### config.mk
export PLATFORM = ihp-sg13g2
export DESIGN_NAME = ula_wb_buffer
export DESIGN_NICKNAME = d
export VERILOG_FILES = /design/src/rtl/ula_wb_buffer.sv
export SDC_FILE = /design/constraint.sdc
export NUM_CORES = 1
export LEC_CHECK = 0
export ABC_CLOCK_PERIOD_IN_PS = 2020
export BUFFER_PORTS_ARGS = -buffer_cell sg13g2_buf_2
export CORE_MARGIN = 25
export CORE_UTILIZATION = 31
export DETAILED_ROUTE_END_ITERATION = 10
export HOLD_SLACK_MARGIN = 0.06
export PLACE_DENSITY = 0.61
export SLEW_MARGIN = 0
export SYNTH_ARGS = -nofsm -noshare
export SYNTH_HDL_FRONTEND = slang
export SYNTH_SLANG_ARGS = --single-unit
### constraint.sdc
create_clock -name clk -period 2.02 [get_ports clk]
set_input_delay 0.404 -clock clk [delete_from_list [all_inputs] [get_ports clk]]
set_output_delay 0.404 -clock clk [all_outputs]
set_load 0.01 [all_outputs]
### src/rtl/ula_wb_buffer.sv
`default_nettype none
// ============================================================================
// Module   : ula_wb_buffer
// Purpose  : Result FIFO between the ULAS execute unit and the register-file
//            writeback port. Buffers r1/UF/rd/we/cmp per entry, drains under
//            a valid/ready handshake, owns the architectural compare flag
//            (updated when a compare entry is written back) and offers a
//            combinational forwarding lookup over not-yet-written results.
// Ports    : clk, rst (async, active-high)
//            in_valid/in_ready, in_r1, in_uf, in_rd, in_we, in_cmp  - push side
//            out_valid/out_ready, out_data, out_rd, out_we           - drain side
//            flag_q                                                  - compare flag
//            fwd_rs -> fwd_hit, fwd_data                             - forwarding
// Revision : 1.0  initial release
// ============================================================================
module ula_wb_buffer #(
    parameter int DEPTH = 2,
    parameter int AW    = 1
) (
    input  logic        clk,
    input  logic        rst,
    input  logic        in_valid,
    output logic        in_ready,
    input  logic [31:0] in_r1,
    input  logic        in_uf,
    input  logic [4:0]  in_rd,
    input  logic        in_we,
    input  logic        in_cmp,
    output logic        out_valid,
    input  logic        out_ready,
    output logic [31:0] out_data,
    output logic [4:0]  out_rd,
    output logic        out_we,
    output logic        flag_q,
    input  logic [4:0]  fwd_rs,
    output logic        fwd_hit,
    output logic [31:0] fwd_data
);

    localparam logic [AW:0]   c_depth   = (AW+1)'(DEPTH);
    localparam logic [AW:0]   c_cnt_one = (AW+1)'(1);
    localparam logic [AW-1:0] c_ptr_one = AW'(1);

    // Entry storage, indexed by physical slot
    logic [31:0]      r_data [DEPTH];
    logic [4:0]       r_rd   [DEPTH];
    logic [DEPTH-1:0] r_we;
    logic [DEPTH-1:0] r_uf;
    logic [DEPTH-1:0] r_cmp;

    logic [AW-1:0]    r_wr_ptr;
    logic [AW-1:0]    r_rd_ptr;
    logic [AW:0]      r_count;
    logic             r_flag;

    logic             w_push;
    logic             w_pop;

    // Readiness depends only on occupancy so no combinational path exists
    // from out_ready to in_ready; a full buffer stalls even while draining.
    assign in_ready  = (r_count != c_depth);
    assign out_valid = (r_count != '0);
    assign w_push    = in_valid & in_ready;
    assign w_pop     = out_valid & out_ready;

    assign out_data  = r_data[r_rd_ptr];
    assign out_rd    = r_rd[r_rd_ptr];
    assign out_we    = r_we[r_rd_ptr];
    assign flag_q    = r_flag;

    always_ff @(posedge clk or posedge rst) begin
        if (rst) begin
            for (int i = 0; i < DEPTH; i++) begin
                r_data[i] <= '0;
                r_rd[i]   <= '0;
            end
            r_we     <= '0;
            r_uf     <= '0;
            r_cmp    <= '0;
            r_wr_ptr <= '0;
            r_rd_ptr <= '0;
            r_count  <= '0;
            r_flag   <= 1'b0;
        end else begin
            if (w_push) begin
                r_data[r_wr_ptr] <= in_r1;
                r_rd[r_wr_ptr]   <= in_rd;
                // Register 0 is hardwired: drop its write-enable at capture so
                // neither writeback nor forwarding ever sees it.
                r_we[r_wr_ptr]   <= in_we & (in_rd != 5'd0);
                r_uf[r_wr_ptr]   <= in_uf;
                r_cmp[r_wr_ptr]  <= in_cmp;
                r_wr_ptr         <= r_wr_ptr + c_ptr_one;
            end
            if (w_pop) begin
                r_rd_ptr <= r_rd_ptr + c_ptr_one;
                // The compare flag becomes architectural only at writeback
                if (r_cmp[r_rd_ptr]) begin
                    r_flag <= r_uf[r_rd_ptr];
                end
            end
            case ({w_push, w_pop})
                2'b10:   r_count <= r_count + c_cnt_one;
                2'b01:   r_count <= r_count - c_cnt_one;
                default: r_count <= r_count;
            endcase
        end
    end

    // Map each age (0 = oldest/head) to its physical slot and validity, so
    // the forwarding scan can walk entries in acceptance order.
    logic [AW-1:0]    w_age_slot  [DEPTH];
    logic [DEPTH-1:0] w_age_valid;

    for (genvar g = 0; g < DEPTH; g++) begin : g_age
        assign w_age_slot[g]  = r_rd_ptr + AW'(g);
        assign w_age_valid[g] = ((AW+1)'(g) < r_count);
    end

    // Scan oldest to newest; a later match overrides an earlier one, so the
    // result is the newest matching entry.
    always_comb begin
        fwd_hit  = 1'b0;
        fwd_data = '0;
        for (int k = 0; k < DEPTH; k++) begin
            if (w_age_valid[k] && r_we[w_age_slot[k]] &&
                (r_rd[w_age_slot[k]] == fwd_rs) && (fwd_rs != 5'd0)) begin
                fwd_hit  = 1'b1;
                fwd_data = r_data[w_age_slot[k]];
            end
        end
    end

endmodule
`default_nettype wire

## After elaboration in Yosys (flattened, before gate mapping)

Index checks and enable logic that the tools add are counted.

| storage, ports and cells | value |
|---|---|
| memories | 0 |
| input port bits | 49 |
| memory bits (read-only) | 0 |
| latch bits | 0 |
| word-level logic and storage cells | 85 |
| memory bits (writable) | 0 |
| bits in registers | 85 |

| cells by class | value |
|---|---|
| multipliers | 0 |
| divide/modulo/power cells | 0 |
| order comparisons | 10 |
| add/subtract/negate cells | 4 |
| mux-type cells | 36 |
| shift operators | 0 |
| equal/unequal tests | 5 |
| bitwise logic cells | 6 |
| reductions and logical operators | 13 |

Operators by type and width:

| cell | count |
|---|---|
| $mux W32 | 9 |
| $bwmux W64 | 1 |
| $mux W5 | 7 |
| $demux W32 S1 | 1 |
| $mux W1 | 11 |
| $bwmux W10 | 1 |
| $eq A5 B5 Y1 | 2 |
| $reduce_bool A5 Y1 | 2 |
| $logic_and A1 B1 Y1 | 8 |
| $bwmux W2 | 3 |
| $ge A2 B2 Y1 const B | 3 |
| $lt A1 B2 Y1 const B | 3 |
| $not A1 Y2 | 3 |
| $demux W5 S1 | 1 |
| $lt A1 B2 Y1 const A | 2 |
| $pmux W2 S2 | 1 |
| $reduce_bool A2 Y1 | 2 |
| $and A1 B1 Y1 | 3 |
| $add A1 B1 Y1 const B | 2 |
| $add A2 B1 Y2 const B | 1 |
| $eq A2 B1 Y1 const B | 1 |
| $eq A2 B2 Y1 const B | 1 |
| $lt A2 B1 Y1 const B | 1 |
| $ne A2 B2 Y1 const B | 1 |
| 4 further kinds | 4 |

## Logic depth before layout (Yosys ltp)

| logic depth | value |
|---|---|
| depth in word-level cells | 9 |
| gate-level depth with buffers | 9 |
| gate-level depth less buffers | 5 |

## Least setup slack after synthesis

Ideal clock, no wire load.

| path | value |
|---|---|
| path type | flip-flop to output port |
| start | register r_rd_ptr |
| end | output fwd_data[19] |
| arrival time | 1203 ps |
| cell stages (with the launch flop) | 8 |
| slack | 413 ps |
| required time | 1616 ps |
| cells stage by stage | dfrbpq_1 buf_16 mux2_2 xnor2_1 nand3_1 buf_4 nor3_2 mux2_1 |

| between the ends | value |
|---|---|
| word-level cells in the longest chain between the ends | 9 |
| elaborated cells on any way between the ends | 29 |
| those cells by class | add/sub (1); eq/ne (2); mux (18); bitwise (2); reduce/logical (6) |

Ends and longest elaborated chain:

| element | RTL line | text |
|---|---|---|
| start, declared | 52 | `logic [AW-1:0] r_rd_ptr;` |
| start signal, assigned | 96 | `r_rd_ptr <= r_rd_ptr + c_ptr_one;` |
| $not A1 Y2 | - |  |
| $mux W5 (3 in a row) | - |  |
| via out_rd[1] | 32 | `output logic [4:0] out_rd,` |
| $eq A5 B5 Y1 | 127 | `(r_rd[w_age_slot[k]] == fwd_rs) && (fwd_rs != 5'd0)) begin` |
| $logic_and A1 B1 Y1 | 126 | `if (w_age_valid[k] && r_we[w_age_slot[k]] &&` |
| $logic_and A1 B1 Y1 | 127 |  |
| $mux W32 (2 in a row) | 126 |  |
| end, declared | 37 | `output logic [31:0] fwd_data` |

The timed path passes the listed nets, and every way through them passes these cells. The select of a mux whose other input is x is not followed.

## Final worst setup path

| path | value |
|---|---|
| start | register r_rd_ptr |
| end | output fwd_data[8] |

| between the ends | value |
|---|---|
| word-level cells in the longest chain between the ends | 9 |
| elaborated cells on any way between the ends | 29 |
| those cells by class | add/sub (1); eq/ne (2); mux (18); bitwise (2); reduce/logical (6) |

Ends and longest elaborated chain:

| element | RTL line |
|---|---|
| $add A1 B1 Y1 / $not A1 Y2 (equally long branches) | 116, 127, 129 |
| $not A1 Y2 (not written as such) / $mux W5 (equally long branches) | 127, 129 |
| $mux W5 (not written as such) (2 in a row) | 127 |
| $mux W5 (not written as such) / $eq A5 B5 Y1 (equally long branches) | 127 |
| $eq A5 B5 Y1 / $logic_and A1 B1 Y1 (equally long branches) | 127, 126 |
| $logic_and A1 B1 Y1, on equally long branches | 126, 127 |
| $logic_and A1 B1 Y1 / $mux W32 (equally long branches) | 127, 126 |
| $mux W32 * | 126 |

Mark *: on every way between the ends. The rest lies on a longest branch, timed or not. The select of a mux whose other input is x is not followed.

==> metrics.log <==
INFO  metric run_status = finished, violations left
INFO  metric failing_checks = max-fanout violations, negative setup slack
INFO  metric die-area = approximately 0.05 mm^2
INFO  metric report.final.slew_viol_count = 0
INFO  metric tritoncts_num_sinks = 85
INFO  metric total_power = approximately 9.4 mW
INFO  metric post_synth_num_cell_types = 25
INFO  metric syn_inst = roughly 430
INFO  metric r2r_slack = 0.62 ns
INFO  metric drc_errors = 0
INFO  metric pwr-share-clk = 0.186
INFO  metric clk_pin_slew_worst_paths = 0.03 ns
INFO  metric via_count = approximately 3800
INFO  metric routed-wl-metal3 = around 9400 um
INFO  metric metal3_capacity_usage_during_global_routing = 0.0931
INFO  metric post_layout_minimum_cycle_time = roughly 2 ns
INFO  metric cts_hold_buf = 0
INFO  metric ioPinCount = ~120
INFO  metric coreArea = between 0.02 and 0.03 mm^2
INFO  metric insertion_delay = approximately 0.3 ns
INFO  metric max-cap-violations = 0
INFO  metric holdCritPathClass = input port to flop
INFO  metric combPwrFrac = 0.407
INFO  metric path_class = flop to primary output
INFO  metric critPathArrivalTime = between 1.5 and 2 ns
INFO  metric final_layout_size_suffix_gt1_frac = 0.307
INFO  metric cts_max_level = 4
INFO  metric final_hold_viol_count = 0
INFO  metric setup.worst_path.end_class = primary output
INFO  metric peakVddDrop = about 8.2 mV
INFO  metric groute.layer.metal4.usage = 0.00290
INFO  metric antenna-diode-count = 0
INFO  metric globalRouteOverflowTotal = 0
INFO  metric finalSetupViolCount = 21
INFO  metric ys_ff_latch = 85
INFO  metric drt-total-wl = between 20000 and 25000 um
INFO  metric setup_repair_after_global_routing_missed_its_margin = yes
INFO  metric power.switching = between 2 and 3 mW
INFO  metric mappedNetlistNets = approximately 480
INFO  metric finalCoreUtilization = 0.403
INFO  metric layout_area_growth_over_synthesis = 28.2%
INFO  metric dp_hpwl = ~17000 um
INFO  metric floorplan.die.height = 222 um
INFO  metric synth_area_per_cell = roughly 21 um^2
INFO  metric count_of_buffers_inserted_at_the_top_level_ports = approximately 120
INFO  metric viasPerCell = 5.98
INFO  metric dr.first_iter.drc_count = between 150 and 200
INFO  metric tap-cell-count = 0
INFO  metric grt_pass1_wl = roughly 31000 um
INFO  metric tritoncts = done
INFO  metric postRouteAntennaNets = 0
INFO  metric routedWlPerCell = between 30 and 40 um
INFO  metric finish.net_count = between 600 and 700
INFO  metric routability_congestion = roughly 0.53
INFO  metric layout_setup_ws = -0.0294 ns
INFO  metric number_of_antenna_violations_at_the_first_check_in_global_routing = 0
INFO  metric fin_crit_sh = 1.01
INFO  metric fmax = slightly below 0.5 GHz
INFO  metric number_of_global_route_vias_before_repair = ~4200
INFO  metric crit_required = 1.62 ns
INFO  metric relative_slew_slack = 0.889
INFO  metric yosys_warnings = 1
INFO  metric whs_path_depth = 2
INFO  metric total_leakage_power = ~1200 nW
INFO  metric maximum_number_of_pins_on_one_net_before_global_route_repair = 17
INFO  metric number_of_placement_rows = 45
INFO  metric syn_area = roughly 0.009 mm^2
INFO  metric worst_pin_slew = between 0.2 and 0.3 ns
INFO  metric power-per-cell-area = 803 mW/mm^2
INFO  metric metal4WireLength = ~340 um
INFO  metric grt.metal2_usage = 0.139
INFO  metric netSwitchingFraction = 0.279
INFO  metric grt-busiest-layer = Metal2
INFO  metric fanout_violations = 1
INFO  metric floorplan.die.width = 222 um
INFO  metric drt-pass1-iter-count = 4
INFO  metric dpl-instance-area = approximately 0.010 mm^2
INFO  metric worst_skew = about 0.012 ns
INFO  metric metal2_length = 11400 um
INFO  metric grt.total_usage = 0.0574
INFO  metric worst_setup_path_start_kind = flop
INFO  metric worst-path-max-fanout = 8
INFO  metric cts_buffer_depth = 2
INFO  metric post-route-cell-area = between 0.01 and 0.015 mm^2
INFO  metric internal-power = 6.77 mW
INFO  metric synth_sequential_area_ratio = 0.456
INFO  metric clock_tree.root_cell = buf_8
INFO  metric initial_utilization = 0.314
INFO  metric number_of_buffers_inserted_during_clock_tree_synthesis = 17
INFO  metric power.share.sequential = 0.407
INFO  metric ff2ff_path_depth = 6
## worst max-delay path, cell delays in order, from the launching register on
cell      delay (ns)
dfrbpq_2        0.21
buf_8           0.09
mux2_1          0.16
xnor2_1         0.08
nand4_1         0.15
nor3_2          0.16
buf_8           0.15
buf_1           0.09
mux2_1          0.16
buf_2           0.09
## sequential cells by signal, summed over array words and instances, names as in the netlist
signal    count
r_count       2
r_cmp         2
r_rd_ptr      1
flag_q        1
r_wr_ptr      1
r_rd         10
r_we          2
r_data       64
r_uf          2
## final timing paths
path / endpoint / startpoint
hold reg to reg: r_wr_ptr / r_wr_ptr
min in group asynchronous: r_data[38] / rst
setup reg to reg: r_data[34] / r_count[1]
setup / recovery: fwd_data[8] / r_rd_ptr
hold / removal: r_data[40] / in_r1[8]
max in group asynchronous: r_data[20] / rst
## cell families (layout without fill, tap and decap cells)
group                     Yosys count  count (layout)  synth area share
xor gates and xnor gates           12              12            0.0191
muxes                             178             178             0.354
AOI/OAI and AO/OA                  19              19            0.0189
and+or+nand+nor                    91              91            0.0966
buffers and inverters              48             254            0.0553
DFF                                85              85             0.456
## timing repair
| item | 4_1_cts | 5_1_grt |
|---|---|---|
| setup buffers | 13 | 12 |
| pin swaps | 12 | 7 |
| gates resized for setup | 40 | 19 |
| endpoints found under the setup margin | 39 | 33 |
## layout by cell type, fill, tap and decap left out
master / synthesis / final
a21oi_1: 14 / 14
and2_1: 1 / 1
buf_1: 11 / 50
buf_16: 1 / 19
buf_2: 18 / 140
buf_4: 1 / 10
buf_8: 6 / 13
dfrbpq_1: 85 / 84
dfrbpq_2: 0 / 1
inv_1: 11 / 21
inv_2: 0 / 1
mux2_1: 177 / 175
mux2_2: 1 / 3
nand2_1: 5 / 5
nand2b_1: 4 / 4
nand3_1: 4 / 4
nand4_1: 26 / 26
nor2_1: 26 / 26
nor2b_1: 10 / 10
nor3_1: 2 / 1
nor3_2: 8 / 9
nor4_1: 1 / 1
o21ai_1: 5 / 5
or2_1: 3 / 3
or4_1: 1 / 1
xnor2_1: 11 / 11
xor2_1: 1 / 1
## per-layer routing
metal	vias to the layer above	part of all wire
Metal1	2016	-
Metal2	1770	0.54
Metal3	36	0.45
Metal4	0	0.016
Metal5	-	0
## power by group through the flow
stage	sequential, mW	clock (mW)	combinational (mW)
floorplan	3.70	0	2.54
global placement	3.81	0	3.48
detailed placement	3.85	0	3.51
CTS	3.83	1.77	3.71
global route	3.91	1.83	4.16
finish	3.83	1.75	3.82
## layout make-up
cell class / instances / area [um^2]
sequential: 85 / 4170
clock inverter: 11 / 59.9
timing repair buffer: 215 / 2200
multi-input combinational: 300 / 4470
fill: 1785 / 17400
inverter: 11 / 61.7
clock buffer: 17 / 749
## cell usage after synthesis
library cell,n,area (um^2)
a21oi_1,14,127
and2_1,1,9.07
buf_1,11,79.8
buf_16,1,45.4
buf_2,18,163
buf_4,1,14.5
buf_8,6,142
dfrbpq_1,85,4160
inv_1,11,59.9
mux2_1,177,3210
mux2_2,1,20.0
nand2_1,5,36.3
nand2b_1,4,36.3
nand3_1,4,36.3
nand4_1,26,283
nor2_1,26,189
nor2b_1,10,90.7
nor3_1,2,18.1
nor3_2,8,131
nor4_1,1,10.9
o21ai_1,5,45.4
or2_1,3,27.2
or4_1,1,14.5
xnor2_1,11,160
xor2_1,1,14.5
## per-stage QoR
stage	instances	hold slack, ns	TNS (ns)	setup slack (ns)
floorplan	433	0.269	0	0.413
detailed placement	587	0.291	0	0.0535
global placement	587	0.281	0	0.0915
CTS	627	0.285	-1.57	-0.0756
global route	639	0.257	-4.23	-0.160
finish	639	0.303	-0.277	-0.0294
Power figures use the tool's default switching activity.
